**src/rtl/mc_loader.sv**
```systemverilog
// -----------------------------------------------------------------------------
// mc_loader
//
// Boot-time loader for the 64-bit microcode control store. A byte stream
// arrives over a valid/ready handshake; every eight bytes are packed into one
// microword (first byte in the most significant lane). Each finished word is
// written into the control store with a SETUP / STROBE / HOLD sequence on the
// active-low strobes. Words are written in order at addresses 0..WORDS-1,
// after which the loader reports completion so the sequencer can start
// fetching.
//
// Parameters
//   WORDS     number of microwords to load (1..256)
//   WR_PULSE  number of cycles _w is held low per write (>= 1)
//
// Ports
//   clk         system clock, all logic on the rising edge
//   reset       synchronous, active-high reset
//   start       one-cycle pulse, begins a load when idle or done
//   byte_in     stream byte
//   byte_valid  byte_in is valid this cycle
//   byte_ready  loader accepts a byte this cycle (COLLECT only)
//   _cs         control-store chip select, active low
//   _oe         control-store output enable, active low (held inactive)
//   _w          control-store write strobe, active low
//   addr        control-store word address
//   data_in     word being written, drives the store's data input
//   busy        load in progress
//   done        all WORDS written
//   checksum    mod-256 sum of all bytes accepted since start
//
// Every output comes straight from a register, so the store sees clean,
// glitch-free strobes. addr and data_in only change in COLLECT (and on a
// new start), never while _cs is low, which gives at least one cycle of
// setup before _w falls and one cycle of hold after _w rises.
// -----------------------------------------------------------------------------
module mc_loader #(
    parameter int WORDS    = 256,
    parameter int WR_PULSE = 2
) (
    input  logic        clk,
    input  logic        reset,
    input  logic        start,
    input  logic [7:0]  byte_in,
    input  logic        byte_valid,
    output logic        byte_ready,
    output logic        _cs,
    output logic        _oe,
    output logic        _w,
    output logic [7:0]  addr,
    output logic [63:0] data_in,
    output logic        busy,
    output logic        done,
    output logic [7:0]  checksum
);

    // Width of the strobe-length counter; it only has to count 0..WR_PULSE-1.
    localparam int              PCW        = (WR_PULSE > 1) ? $clog2(WR_PULSE) : 1;
    localparam logic [PCW-1:0]  PULSE_LAST = PCW'(WR_PULSE - 1);
    localparam logic [7:0]      LAST_ADDR  = 8'(WORDS - 1);

    typedef enum logic [2:0] {
        ST_IDLE,
        ST_COLLECT,
        ST_SETUP,
        ST_STROBE,
        ST_HOLD,
        ST_DONE
    } state_t;

    state_t          state_reg;
    logic [2:0]      byte_cnt_reg;
    logic [PCW-1:0]  pulse_cnt_reg;
    logic [7:0]      addr_reg;
    logic [7:0]      checksum_reg;
    logic [63:0]     data_reg;
    logic            byte_ready_reg;
    logic            cs_n_reg;
    logic            w_n_reg;
    logic            busy_reg;
    logic            done_reg;

    // A byte transfers when the loader is ready and the source is valid.
    // byte_ready_reg is high exactly while the FSM sits in COLLECT.
    logic            byte_take;
    logic [63:0]     data_next;
    logic [7:0]      checksum_next;

    assign byte_take     = byte_ready_reg & byte_valid;
    assign checksum_next = checksum_reg + byte_in;

    // Byte-lane steering. Lane gi covers data bits [8*gi+7 : 8*gi]; the first
    // byte of a word (count 0) belongs in lane 7, the eighth (count 7) in
    // lane 0. Lanes not addressed this cycle keep their contents, so a word
    // interrupted by a stall is retained as-is.
    generate
        for (genvar gi = 0; gi < 8; gi++) begin : g_lane
            localparam logic [2:0] LANE_SLOT = 3'(7 - gi);

            assign data_next[8*gi +: 8] =
                (byte_take && (byte_cnt_reg == LANE_SLOT)) ? byte_in
                                                           : data_reg[8*gi +: 8];
        end
    endgenerate

    // -------------------------------------------------------------------------
    // Load sequencer. Outputs are set on the transition into the state that
    // needs them, so each one is a plain register with no decode behind it.
    // -------------------------------------------------------------------------
    always_ff @(posedge clk) begin
        if (reset) begin
            state_reg      <= ST_IDLE;
            byte_cnt_reg   <= 3'd0;
            pulse_cnt_reg  <= '0;
            addr_reg       <= 8'd0;
            checksum_reg   <= 8'd0;
            data_reg       <= 64'd0;
            byte_ready_reg <= 1'b0;
            cs_n_reg       <= 1'b1;
            w_n_reg        <= 1'b1;
            busy_reg       <= 1'b0;
            done_reg       <= 1'b0;
        end else begin
            case (state_reg)
                // A new load can begin from reset-idle or after a finished
                // load; any other state ignores start.
                ST_IDLE, ST_DONE: begin
                    if (start) begin
                        state_reg      <= ST_COLLECT;
                        addr_reg       <= 8'd0;
                        byte_cnt_reg   <= 3'd0;
                        checksum_reg   <= 8'd0;
                        busy_reg       <= 1'b1;
                        done_reg       <= 1'b0;
                        byte_ready_reg <= 1'b1;
                    end
                end

                ST_COLLECT: begin
                    if (byte_take) begin
                        data_reg     <= data_next;
                        checksum_reg <= checksum_next;
                        byte_cnt_reg <= byte_cnt_reg + 3'd1;
                        // The eighth byte completes the word: stop accepting
                        // and select the store for one cycle of setup.
                        if (byte_cnt_reg == 3'd7) begin
                            state_reg      <= ST_SETUP;
                            byte_ready_reg <= 1'b0;
                            cs_n_reg       <= 1'b0;
                        end
                    end
                end

                ST_SETUP: begin
                    state_reg     <= ST_STROBE;
                    w_n_reg       <= 1'b0;
                    pulse_cnt_reg <= '0;
                end

                ST_STROBE: begin
                    if (pulse_cnt_reg == PULSE_LAST) begin
                        state_reg <= ST_HOLD;
                        w_n_reg   <= 1'b1;
                    end else begin
                        pulse_cnt_reg <= pulse_cnt_reg + 1'b1;
                    end
                end

                // addr/data_in stay put through this cycle so the store has
                // hold time after _w rises; the address advances only on the
                // way back into COLLECT, never past the last word.
                ST_HOLD: begin
                    cs_n_reg <= 1'b1;
                    if (addr_reg == LAST_ADDR) begin
                        state_reg <= ST_DONE;
                        busy_reg  <= 1'b0;
                        done_reg  <= 1'b1;
                    end else begin
                        state_reg      <= ST_COLLECT;
                        addr_reg       <= addr_reg + 8'd1;
                        byte_cnt_reg   <= 3'd0;
                        byte_ready_reg <= 1'b1;
                    end
                end

                default: begin
                    state_reg      <= ST_IDLE;
                    byte_ready_reg <= 1'b0;
                    cs_n_reg       <= 1'b1;
                    w_n_reg        <= 1'b1;
                    busy_reg       <= 1'b0;
                    done_reg       <= 1'b0;
                end
            endcase
        end
    end

    assign byte_ready = byte_ready_reg;
    assign _cs        = cs_n_reg;
    assign _w         = w_n_reg;
    assign _oe        = 1'b1;       // the loader only ever writes the store
    assign addr       = addr_reg;
    assign data_in    = data_reg;
    assign busy       = busy_reg;
    assign done       = done_reg;
    assign checksum   = checksum_reg;

endmodule
```
**config.mk**
```make
export PLATFORM = asap7
export DESIGN_NAME = mc_loader
export DESIGN_NICKNAME = d
export VERILOG_FILES = /design/src/rtl/mc_loader.sv
export SDC_FILE = /design/constraint.sdc
export NUM_CORES = 1
export LEC_CHECK = 0
export BUFFER_PORTS_ARGS = -buffer_cell BUFx2_ASAP7_75t_R
export CAP_MARGIN = 20
export CELL_PAD_IN_SITES_DETAIL_PLACEMENT = 1
export CELL_PAD_IN_SITES_GLOBAL_PLACEMENT = 1
export CORE_AREA = 1.5 1.5 13.7 13.9
export CORNER = BC
export CTS_CLUSTER_SIZE = 10
export DETAILED_ROUTE_END_ITERATION = 8
export DIE_AREA = 0 0 15.2 15.4
export GPL_ROUTABILITY_DRIVEN = 0
export PLACE_DENSITY = 0.83
export SYNTH_ARGS = -nofsm -noshare
export SYNTH_HDL_FRONTEND = slang
export SYNTH_SLANG_ARGS = --single-unit
```
**constraint.sdc**
```tcl
# times in ps, capacitances in fF
create_clock -name clk -period 660 [get_ports clk]
set_input_delay 66 -clock clk [delete_from_list [all_inputs] [get_ports clk]]
set_output_delay 66 -clock clk [all_outputs]
set_load 0.5 [all_outputs]
```
After elaboration in Yosys (flattened, before gate mapping):

Cells that the tools add are included.

* flip-flop bits (word level): 92
* word-level logic and storage cells: 111
* input bits: 12
* output and inout port bits: 86

* mux-type cells: 30
* eq/ne operators: 19
* $add $sub $neg: 4
* bitwise operators: 5
* reduce and logical (&&, ||, !) cells: 35

Operators by type and width (count)
* 3-bit AND reduction: 12
* 8-bit one-hot mux with 2 select lines: 2
* 3-bit 2-to-1 mux: 8
* 8-bit 2-to-1 mux: 3
* 3-bit equality test (second input constant): 6
* 3-bit one-hot mux with 5 select lines: 1
* 3-bit by 2-bit equality test with 1-bit output (second input constant): 4
* 2-bit inequality test (second input constant): 6
* 1-bit 2-to-1 mux: 9
* 1-bit one-hot mux with 3 select lines: 3
* 3-bit one-hot mux with 3 select lines: 1
* 8-bit by 1-bit adder with 8-bit output (second input constant): 1
* 8-bit adder: 1
* 8-bit equality test (second input constant): 1
* 1-bit logical AND: 8
* 4-bit AND reduction: 2
* 4-bit OR reduction: 2
* 3-bit by 1-bit equality test with 1-bit output (second input constant): 2
* 3-bit zero test: 2
* 2-bit nonzero test: 3
* 5-bit AND reduction: 1
* 1-bit NOT: 4
* 1-bit one-hot mux with 2 select lines: 2
* 1-bit one-hot mux with 4 select lines: 1
* other kinds (7): 8

Depth between registers and ports, before layout:

Gate-level depths: netlist of run 1.

* depth in word-level cells: 4
* depth in mapped cells: 9

Worst setup path before layout of run 1:

Ideal clock, no wire load.

* path type: in2reg
* from: in byte_in[0]
* to: reg checksum_reg[6] (netlist: checksum[6])
* data required time: 648.9 ps
* stages on the path: 8
* data arrival time: 225.4 ps
* library setup time: 11.1 ps
* path slack: 423.5 ps
* cells stage by stage: BUFx2 NAND2x1 FAx1 AO21x1 AO221x1 AND2x2 AND5x1 OR5x1

* longest elaborated chain between the ends: 3

RTL lines
* from (decl): line 44 `input logic [7:0] byte_in,`
* 8-bit adder: line 90 `assign checksum_next = checksum_reg + byte_in;`
* 8-bit 2-to-1 mux: line 140 `if (byte_take) begin`
* 8-bit one-hot mux with 2 select lines: line 124 `case (state_reg)`
* to (signal assigned): line 142 `checksum_reg <= checksum_next;`
* to (decl): line 75 `logic [7:0] checksum_reg;`

No other way between the ends. The select of a mux whose other input is x is not followed.
A chain may end at the register's enable or synchronous reset.

Final worst setup path of run 1:

* from: reg state_reg[0]
* to: reg data_reg[20] (netlist: data_in[20])

* longest elaborated chain between the ends: 2

RTL lines
* from (decl): line 71 `state_t state_reg;`
* from (signal assigned): line 112 `state_reg <= ST_IDLE;`
* from (signal assigned): line 129 `state_reg <= ST_COLLECT;`
* from (signal assigned): line 147 `state_reg <= ST_SETUP;`
* 3-bit by 1-bit equality test with 1-bit output: line 124
* 3-bit AND reduction (no line)
* to (signal assigned): line 141 `data_reg <= data_next;`
* to (decl): line 76 `logic [63:0] data_reg;`

No other way between the ends.

==> results.sh, run 1 <==
export IMPL_whs_path_depth=2
export IMPL_cap_violations=0
export IMPL_cp_slowest_cell="DFFHQNx1"
export IMPL_holdBufCountCts=0
export IMPL_worstPathCellList="INVx3, AND3x1, AND3x1, NAND2x1, OA211x2"
export IMPL_num_io_pins=98
export IMPL_cts_sinks=92
export IMPL_hp_class="reg2reg"
export IMPL_powerDensity_nw_per_um2=7220
export IMPL_drc=0
export IMPL_crit_fanout=19
export IMPL_worstSetupEndpoint="data_in[20]"
export IMPL_cts_tree="built"
export IMPL_async_reset_ff_share_pct=0
export IMPL_period_share_pct=43.9
export IMPL_r2r_end="data_in[20]"
export IMPL_io_buffer_count=96
export IMPL_reg2reg_depth=5
export IMPL_crit_top_cell="AND3x1"
export IMPL_largest_register_ffs=64
export IMPL_syn_to_final_growth_pct=11.7
export IMPL_finalSetupViolCount=0
export IMPL_timing_rr_start="state_reg[0]"
export IMPL_die_w_um=15.2
export IMPL_grt_usage_pct=8.10
export IMPL_initial_core_util_pct=46.1
export IMPL_cts_setup_buffers=0
export IMPL_leakagePower_nw=49.8
export IMPL_dieArea_um2=234
export IMPL_routed_via_density=7.34
export IMPL_path_depth=5
export IMPL_grt_pass1_wl_um=2480
export IMPL_cp_required_ps=708
export IMPL_core_um2=148
export IMPL_vdd_ir_drop_max_v=0.00161
export IMPL_finalMaxSlewViolations=0
export IMPL_grt_overflow_total=0
export IMPL_die_h_um=15.4
export IMPL_diodes=0
export IMPL_clock_skew_ps=3.03
export IMPL_grt_use_m2_pct=17.3
export IMPL_tns_ps=0
export IMPL_fmax_mhz=3450
export IMPL_clock_path_buffers=2
export IMPL_use_m3_pct=17.3
export IMPL_r2r_slack_ps=370
export IMPL_ys_ff_latch=92
export IMPL_yosysTopAreaCell="DFFHQNx1"
export IMPL_syn_inst=554
export IMPL_wirelength_um=1590
export IMPL_min_period_ps=290
export IMPL_max_stage_delay_ps=71
export IMPL_busiest_layer="M3"
export IMPL_drive_above_1_share_pct=37.7
export IMPL_synth_nets=567
export IMPL_path_clk_slew_ps=20
export IMPL_crit_path_start_kind="flop"
export IMPL_post_dp_hpwl_um=1140
export IMPL_critPathCaptureType="flop"
export IMPL_cts_made_buffers=9
export IMPL_status="complete, no violations"
export IMPL_startpoint="state_reg[0]"
export IMPL_post_drt_wl_per_cell_um=2.23
export IMPL_antenna_left=0
export IMPL_setup_worst_path_class="reg2reg"
export IMPL_grt_pass1_vias=4957
export IMPL_netlist_area_um2=68.0
export IMPL_htree_levels=3
export IMPL_rsz0062_at_grt="no"
export IMPL_yosysWarnings=1
export IMPL_crit_buf_inv=1
export IMPL_insertion_delay_ps=49
export IMPL_synth_area_top_cells="DFFHQNx1 (39%), OA211x2 (12%), NAND2x1 (6.8%)"
export IMPL_cts_root_buf="BUFx4"
export IMPL_initialDrtViolationCount=182
export IMPL_path_delay_family="simple AND/OR/NAND/NOR gates"
export IMPL_ys_seq_area_share_pct=39.4
export IMPL_syn_mean_instance_area_um2=0.123
export IMPL_vias=5216
export IMPL_crit_arrival_ps=338
export IMPL_grt_max_degree=68
export IMPL_hold_viol_final=0
export IMPL_nNetsFinal=629
export IMPL_slew_headroom_pct=55.7
export IMPL_utilization_pct=51.5
export IMPL_grtUsagem4_pct=2.15
export IMPL_detail_route_first_pass_iterations=3
export IMPL_ys_types=44
export IMPL_worst_pin_slew_ps=142
export IMPL_rows=45
export IMPL_yosys_area_top_type_share_pct=39.4
export IMPL_ctsResizeCount=0
export IMPL_ys_flop_type="DFFHQNx1"
-- placed cells by master (no fill, tap or decap), types with 6 or more instances in the layout --
cell type,n
INVx1,103
BUFx2,97
DFFHQNx1,92
OA211x2,72
NAND2x1,53
AO21x1,51
AND3x1,18
OR3x1,13
OA21x2,13
NOR2x1,13
BUFx4,9
AOI21x1,7
AND2x2,6
-- power by group --
part	internal, mW	leakage (nW)	total (mW)	switching [mW]
combinational	0.0731	33.2	0.163	0.0896
sequential	0.227	15.1	0.249	0.0212
clock	0.0622	1.51	0.137	0.0752
total	0.363	49.8	0.549	0.186
-- layout make-up --
| class | count | area (um2) |
|---|---|---|
| fill | 1055 | 71.6 |
| multi-input combinational | 309 | 32.6 |
| sequential | 92 | 26.8 |
| timing repair buffer | 97 | 7.09 |
| inverter | 106 | 4.71 |
| tap | 90 | 2.62 |
| clock buffer | 12 | 1.55 |
| clock inverter | 4 | 0.539 |
| tie | 1 | 0.0437 |
-- synth_stat cells, drive strengths merged, types with 2 or more instances --
cell / number
OR3: 16
OR4: 5
OAI21: 3
OA21: 13
AOI22: 2
MAJ: 4
AO32: 10
AND3: 18
OR5: 4
AND4: 2
AO221: 2
NOR3: 4
XNOR2: 5
AND2: 6
AO22: 3
DFFHQN: 92
NOR2: 13
NAND2: 54
OA211: 72
BUF: 46
OR2: 3
AOI21: 7
INV: 106
AO21: 51
AND5: 5
-- kinds of logic after synthesis --
family                     count (synthesis)  share of synthesized area, %
xor gates and xnor gates                   5                          1.18
and+or+nand+nor                          131                          18.4
AOI/OAI and AO/OA                        168                          27.3
buffers and inverters                    152                          12.6
other                                      1                        0.0643
DFF                                       92                          39.4
adders and majority gates                  5                          1.07
-- worst min-delay path, delay by kind of cell, from the launching register on --
family	cells	cell delay, ps
flops	1	39
simple gates	1	6
compound gates	1	16
-- metal layers --
metal	wire length [um]	vias up
M5	49	0
M2	601	2888
M3	812	271
M7	0	-
M4	121	63
M1	-	1994
M6	0	0
-- through the flow --
step	hold WS, ps	setup slack (ps)	instance area, um2	power [mW]	std cells
6_report	47.4	370	76.0	0.549	711
5_1_grt	45.6	362	76.0	0.565	711
4_1_cts	46.0	372	76.0	0.550	711
3_5_place_dp	47.5	349	73.9	0.419	695
3_3_place_gp	46.2	354	73.9	0.417	695
2_1_floorplan	45.3	423	68.0	0.411	554
-- how the worst min path moves through the flow --
stage / from / endpoint / slack, ps
6_report: _cs / _cs / 47
3_5_place_dp: _cs / _cs / 47
3_3_place_gp: _cs / _cs / 46
5_1_grt: start / addr[7] / 46
2_1_floorplan: _w / _w / 45
4_1_cts: start / addr[7] / 46
Power figures use the tool's default switching activity.
==> inputs of run 2 (changes only) <==
==> config.mk (replaced) <==
export PLATFORM = asap7
export DESIGN_NAME = mc_loader
export DESIGN_NICKNAME = d
export VERILOG_FILES = /design/src/rtl/mc_loader.sv
export SDC_FILE = /design/constraint.sdc
export NUM_CORES = 1
export LEC_CHECK = 0
export ABC_AREA = 1
export BUFFER_PORTS_ARGS = -buffer_cell BUFx2_ASAP7_75t_R
export CAP_MARGIN = 20
export CELL_PAD_IN_SITES_DETAIL_PLACEMENT = 1
export CELL_PAD_IN_SITES_GLOBAL_PLACEMENT = 1
export CORE_AREA = 1.5 1.5 14.2 14.4
export CORNER = BC
export CTS_CLUSTER_SIZE = 10
export DETAILED_ROUTE_END_ITERATION = 8
export DIE_AREA = 0 0 15.7 15.9
export GPL_ROUTABILITY_DRIVEN = 0
export PLACE_DENSITY = 0.8
export SYNTH_ARGS = -nofsm -noshare
export SYNTH_HDL_FRONTEND = slang
export SYNTH_SLANG_ARGS = --single-unit
==> constraint.sdc (replaced) <==
# times in ps, capacitances in fF
create_clock -name clk -period 299 [get_ports clk]
set_input_delay 29.9 -clock clk [delete_from_list [all_inputs] [get_ports clk]]
set_output_delay 29.9 -clock clk [all_outputs]
set_load 0.5 [all_outputs]
==> run 2 against run 1 <==
- flip-flop and latch count is the same
- clock power grew to 3.0 times the previous value
- total power grew to 2.8 times the previous value
- non-clock buffer count is the same
- synthesized area grew 4.8%
- largest cell class unchanged
- combinational power grew to 3.3 times the previous value
- via count shrank 11%
- critical path depth grew 3
- highest routed layer unchanged
- fmax grew 29%
- critical endpoint is now checksum[7]
- worst setup slack lost 300 ps
- count of clock-buffer cells in the layout grew 2
- register-to-register slack lost 300 ps
==> results.sh, run 2 <==
export IMPL_status="complete, no violations"
export IMPL_clock_skew_ps=3.21
export IMPL_wirelength_um=1470
export IMPL_synth_comb_area_leader="compound AO/OA/AOI/OAI gates"
export IMPL_grt_usage_pct=7.28
export IMPL_io_buffer_count=96
export IMPL_dieArea_um2=250
export IMPL_post_dp_hpwl_um=1120
export IMPL_dp_cells=717
export IMPL_min_from="start"
export IMPL_grt_overflow_total=0
export IMPL_finalMaxSlewViolations=0
export IMPL_whs_path_depth=3
export IMPL_min_period_ps=225
export IMPL_insertion_delay_ps=49
export IMPL_rsz0062_at_grt="no"
export IMPL_setup_worst_path_class="reg2reg"
export IMPL_yosysTopAreaCell="DFFHQNx1"
export IMPL_drive_above_1_share_pct=28.2
export IMPL_synth_nets=571
export IMPL_antenna_left=0
export IMPL_crit_path_start_kind="flop"
export IMPL_ys_ff_latch=92
export IMPL_holdBufCountCts=0
export IMPL_async_reset_ff_share_pct=0
export IMPL_grt_max_degree=67
export IMPL_m3WireLength_um=699
export IMPL_wl_m2_um=601
export IMPL_routed_via_density=6.34
export IMPL_hold_viol_final=0
export IMPL_syn_inst=558
export IMPL_period_share_pct=75.3
export IMPL_core_um2=160
export IMPL_cts_sinks=92
export IMPL_crit_fanout=10
export IMPL_crit_arrival_ps=262
export IMPL_vdd_ir_drop_max_v=0.00493
export IMPL_max_stage_delay_ps=58
export IMPL_startpoint="state_reg[0]"
export IMPL_post_drt_wl_per_cell_um=2.00
export IMPL_cts_root_buf="BUFx4"
export IMPL_diodes=0
export IMPL_setup_slack_ps=73.8
export IMPL_ys_types=35
export IMPL_synthXorXnorAreaFrac_pct=2.70
export IMPL_finalSetupViolCount=0
export IMPL_vias=4649
export IMPL_netlist_area_um2=71.3
export IMPL_hp_class="in2reg"
export IMPL_synth_fa_ha_area_share_pct=0.286
export IMPL_reg2reg_depth=8
export IMPL_clock_path_buffers=2
export IMPL_pre_cts_ws_ps=73.6
export IMPL_leakagePower_nw=47.4
export IMPL_ctsResizeCount=0
export IMPL_yosys_area_top_type_share_pct=37.6
export IMPL_initial_core_util_pct=44.5
export IMPL_slew_headroom_pct=53.0
export IMPL_cts_made_buffers=9
export IMPL_num_io_pins=98
export IMPL_syn_to_final_growth_pct=13.4
export IMPL_stdcell_count=733
export IMPL_top_layer="M5"
export IMPL_yosysWarnings=1
export IMPL_worstPathCellList="INVx1, NOR2x1, NOR3x2, NOR2x2, NAND2x1, INVx2, OAI21x1, AOI21x1"
export IMPL_initialDrtViolationCount=67
export IMPL_ys_flop_type="DFFHQNx1"
export IMPL_drc=0
export IMPL_nNetsFinal=647
export IMPL_largest_register_ffs=64
export IMPL_detail_route_first_pass_iterations=4
export IMPL_crit_buf_inv=2
export IMPL_r2r_slack_ps=74
export IMPL_syn_mean_instance_area_um2=0.128
export IMPL_powerDensity_nw_per_um2=19000
export IMPL_synth_area_top_cells="DFFHQNx1 (38%), AOI211x1 (11%), NOR2x1 (9.0%)"
export IMPL_cap_violations=0
export IMPL_path_clk_slew_ps=21
export IMPL_critPathCaptureType="flop"
export IMPL_yosysMostFrequentCell="INVx1"
export IMPL_rows=47
export IMPL_cp_required_ps=336
export IMPL_worst_pin_slew_ps=150
export IMPL_wl_m4_um=85
export IMPL_path_delay_family="simple AND/OR/NAND/NOR gates"
export IMPL_cp_slowest_cell="DFFHQNx1"
export IMPL_tns_ps=0
export IMPL_grt_pass1_wl_um=2330
export IMPL_total_power_mw=1.54
export IMPL_r2r_end="checksum[7]"
export IMPL_htree_levels=3
export IMPL_cts_tree="built"
export IMPL_die_h_um=15.9
export IMPL_fmax_mhz=4440
export IMPL_cts_setup_buffers=0
export IMPL_grt_pass1_vias=4704
export IMPL_final_common_cell="INVx1"
export IMPL_ys_seq_area_share_pct=37.6
export IMPL_layout_common_cells="INVx1 (110), BUFx2 (96), DFFHQNx1 (92)"
export IMPL_timing_rr_start="state_reg[0]"
export IMPL_whs_endpoint="busy"
export IMPL_synth_simple_area_share_pct=22.5
export IMPL_synth_common_cells="INVx1 (110), DFFHQNx1 (92), NOR2x1 (73), NAND2x1 (55), AOI211x1 (43)"
export IMPL_synth_compound_area_share_pct=25.2
export IMPL_die_w_um=15.7
run 2: cell types whose count changed in the layout (fill, tap and decap cells not counted), moves of 11 or more:
cell,delta
OA211x2,-55
AO21x1,-37
AOI211x1,+42
OAI21x1,+15
NOR2x1,+60
OR3x1,-11
AOI21x1,+25
run 2: worst max-delay path by stage:
stage | cells past startpoint | slack, ps | to
CTS | 6 | 74 | addr[1]
floorplan | 9 | 96 | data_in[19]
detailed placement | 7 | 74 | data_in[3]
global placement | 7 | 77 | data_in[0]
global route | 8 | 66 | checksum[6]
finish | 8 | 74 | checksum[7]
run 2: final cells by class:
class	count	area, um2
multi-input cells	317	36.1
clock buffers	14	2.58
inverters	116	5.25
repair buffers	97	7.14
fillers	1113	79.5
tie cells	1	0.0437
well taps	94	2.74
flip-flops and latches	92	26.8
clock inverters	2	0.146
run 2: stage by stage:
step	hold WS (ps)	utilization [%]	instance area [um2]
6_report	3.73	50.4	80.8
5_1_grt	1.94	50.4	80.8
4_1_cts	1.26	50.4	80.8
3_5_place_dp	40.3	48.7	78.1
3_3_place_gp	40.3	48.7	78.1
2_1_floorplan	36.8	-	71.3
run 2: cells by family (layout without fill, tap and decap cells):
family	count (synthesis)	in the layout
simple gates	167	167
buf+inv	148	229
compound gates	137	137
flops	92	92
xor+xnor	12	12
fa+ha+maj	1	1
other cells	1	1
run 2: report_power, final:
group          internal (mW)  switching, mW
Combinational          0.202          0.344
Clock                  0.239          0.170
Sequential             0.534         0.0503
run 2: worst reg2reg max path: stages, from the launching register on:
cell and delay, ps:
DFFHQNx1 58, INVx1 24, NOR2x1 25, NOR3x2 24, NOR2x2 23, NAND2x1 25, INVx2 14, OAI21x1 11
AOI21x1 10
run 2: routing by layer:
layer | up-vias | global-route usage [%]
M1 | 1896 | -
M2 | 2502 | 15.8
M3 | 185 | 14.5
M4 | 66 | 2.02
M5 | 0 | 3.08
M6 | 0 | 0
M7 | - | 0
==> inputs of run 3 (changes only) <==
==> config.mk (replaced) <==
export PLATFORM = asap7
export DESIGN_NAME = mc_loader
export DESIGN_NICKNAME = d
export VERILOG_FILES = /design/src/rtl/mc_loader.sv
export SDC_FILE = /design/constraint.sdc
export NUM_CORES = 1
export LEC_CHECK = 0
export ABC_AREA = 0
export BUFFER_PORTS_ARGS = -buffer_cell BUFx2_ASAP7_75t_R
export CAP_MARGIN = 20
export CELL_PAD_IN_SITES_DETAIL_PLACEMENT = 1
export CELL_PAD_IN_SITES_GLOBAL_PLACEMENT = 1
export CORE_AREA = 1.5 1.5 14.1 14.3
export CORNER = BC
export CTS_CLUSTER_SIZE = 10
export DETAILED_ROUTE_END_ITERATION = 8
export DIE_AREA = 0 0 15.6 15.8
export GPL_ROUTABILITY_DRIVEN = 0
export PLACE_DENSITY = 0.79
export SYNTH_ARGS = -nofsm -noshare
export SYNTH_HDL_FRONTEND = slang
export SYNTH_SLANG_ARGS = --single-unit
==> constraint.sdc (replaced) <==
# times in ps, capacitances in fF
create_clock -name clk -period 210 [get_ports clk]
set_input_delay 21 -clock clk [delete_from_list [all_inputs] [get_ports clk]]
set_output_delay 21 -clock clk [all_outputs]
set_load 0.5 [all_outputs]
==> run 3 against run 2 <==
- total power is 14% higher
- sequential power is 28% higher
- cell count is 3.1% higher
- sequential share of layout area is 0.42 points higher
- routed wire length is 14% higher
- cell area is 1.2% lower
- combinational power is 12% higher
- largest cell class unchanged
==> results.sh, run 3 (synthesis gave the netlist of run 1 again) <==
export IMPL_period_share_pct=98.4
export IMPL_die_w_um=15.6
export IMPL_cts_root_buf="BUFx4"
export IMPL_hold_viol_final=0
export IMPL_total_power_mw=1.76
export IMPL_cts_made_buffers=9
export IMPL_nFillCells=1147
export IMPL_path_clk_slew_ps=23
export IMPL_clock_skew_ps=3.75
export IMPL_ctsResizeCount=0
export IMPL_regArea_um2=26.8
export IMPL_placed_area_um2=77.8
export IMPL_leakagePower_nw=54.8
export IMPL_drc=0
export IMPL_pwr_share_clk_pct=22.8
export IMPL_p_int_mw=1.12
export IMPL_diodes=0
export IMPL_dieArea_um2=246
export IMPL_nNetsFinal=672
export IMPL_finalMaxSlewViolations=0
export IMPL_grt_pass1_vias=5209
export IMPL_r2r_end="addr[1]"
export IMPL_tns_ps=0
export IMPL_min_from="byte_in[7]"
export IMPL_final_common_cell="INVx1"
export IMPL_clock_path_buffers=2
export IMPL_syn_to_final_growth_pct=17.4
export IMPL_whs_path_depth=2
export IMPL_cts_tree="built"
export IMPL_reg2reg_depth=6
export IMPL_grt_overflow_total=0
export IMPL_largest_register_ffs=64
export IMPL_cap_violations=0
export IMPL_worst_pin_slew_ps=69.8
export IMPL_core_um2=156
export IMPL_slew_headroom_pct=78.2
export IMPL_grt_usage_pct=8.24
export IMPL_finalSetupViolCount=0
export IMPL_grt_pass1_wl_um=2620
export IMPL_vdd_ir_drop_max_v=0.00647
export IMPL_r2r_slack_ps=3
export IMPL_critPathCaptureType="flop"
export IMPL_insertion_delay_ps=51
export IMPL_cp_required_ps=252
export IMPL_grt_max_degree=33
export IMPL_hp_class="in2reg"
export IMPL_p_sw_share_pct=36.1
export IMPL_multi_input_area_um2=32.6
export IMPL_whs_endpoint="data_in[23]"
export IMPL_stdcell_count=756
export IMPL_antenna_left=0
export IMPL_status="complete, no violations"
export IMPL_p_seq_share_pct=42.5
export IMPL_vias=5381
export IMPL_fmax_mhz=4840
export IMPL_layout_common_cells="INVx1 (103), BUFx2 (100), DFFHQNx1 (91)"
export IMPL_timing_rr_start="addr[0]"
export IMPL_die_h_um=15.8
export IMPL_cts_sinks=92
export IMPL_routed_via_density=7.12
export IMPL_post_dp_hpwl_um=1230
export IMPL_setup_worst_path_class="reg2reg"
export IMPL_htree_levels=3
export IMPL_dp_cells=735
export IMPL_post_drt_wl_per_cell_um=2.22
export IMPL_drive_above_1_share_pct=41.9
export IMPL_wirelength_um=1680
export IMPL_crit_path_start_kind="flop"
export IMPL_initial_core_util_pct=43.5
export IMPL_detail_route_first_pass_iterations=2
export IMPL_comb_power_share_pct=34.8
export IMPL_crit_arrival_ps=249
export IMPL_rsz0062_at_grt="yes"
export IMPL_p_switching_uw=633
export IMPL_crit_fanout=8
export IMPL_min_period_ps=207
export IMPL_rows=46
export IMPL_initialDrtViolationCount=157
export IMPL_io_buffer_count=96
export IMPL_design_area_um2=79.8
export IMPL_utilization_pct=51.1
export IMPL_powerDensity_nw_per_um2=22000
export IMPL_num_io_pins=98
[run 3: metal layers]
| layer | global-route usage, % | vias up | wire (um) |
|---|---|---|---|
| M6 | 0 | 0 | 0 |
| M4 | 2.33 | 60 | 135 |
| M5 | 2.61 | 0 | 60 |
| M1 | - | 2080 | - |
| M3 | 17.9 | 298 | 847 |
| M7 | 0 | - | 0 |
| M2 | 17.0 | 2943 | 632 |
[run 3: repair_timing]
item / 4_1_cts / 5_1_grt
setup buffers: 0 / 1
hold buffers: 4 / 0
endpoints found under the setup margin: 0 / 4
endpoints found under the hold margin: 6 / 0
[run 3: worst max-delay path by stage]
stage	start	endpoint	slack, ps	depth (start not counted)
global route	addr[0]	addr[1]	-2	6
detailed placement	addr[0]	addr[6]	2	6
CTS	addr[0]	addr[1]	3	6
global placement	addr[0]	addr[5]	3	6
finish	addr[0]	addr[1]	3	6
floorplan	addr[0]	addr[5]	-6	6
[run 3: cell type report]
type,count,share of cell area (%)
Sequential cell,92,33.6
Clock buffer,9,1.15
Tie cell,1,0.0548
Inverter,106,5.90
Tap cell,92,3.36
Clock inverter,7,0.913
Timing Repair Buffer,140,14.2
Multi-Input combinational cell,309,40.8
[run 3: power by group through the flow]
stage | Clock (mW) | Sequential, mW | Combinational, mW
floorplan | 0 | 0.770 | 0.527
global placement | 0 | 0.773 | 0.599
detailed placement | 0 | 0.774 | 0.607
CTS | 0.405 | 0.746 | 0.610
global route | 0.421 | 0.748 | 0.636
finish | 0.400 | 0.745 | 0.610
[run 3: stage by stage]
stage	hold WS [ps]	setup slack, ps
after floorplan	33.6	-5.79
after global routing	4.47	-2.43
after detailed placement	47.2	2.37
after CTS	4.59	3.45
after global placement	46.4	3.47
final	6.67	3.41
[run 3: worst max-delay path: stages, from the launching register on]
cell and delay [ps]:
DFFHQNx2 45, OR4x2 31, OR3x2 28, OR3x2 34, NAND3x2 23, AO21x1 15, AO32x2 20
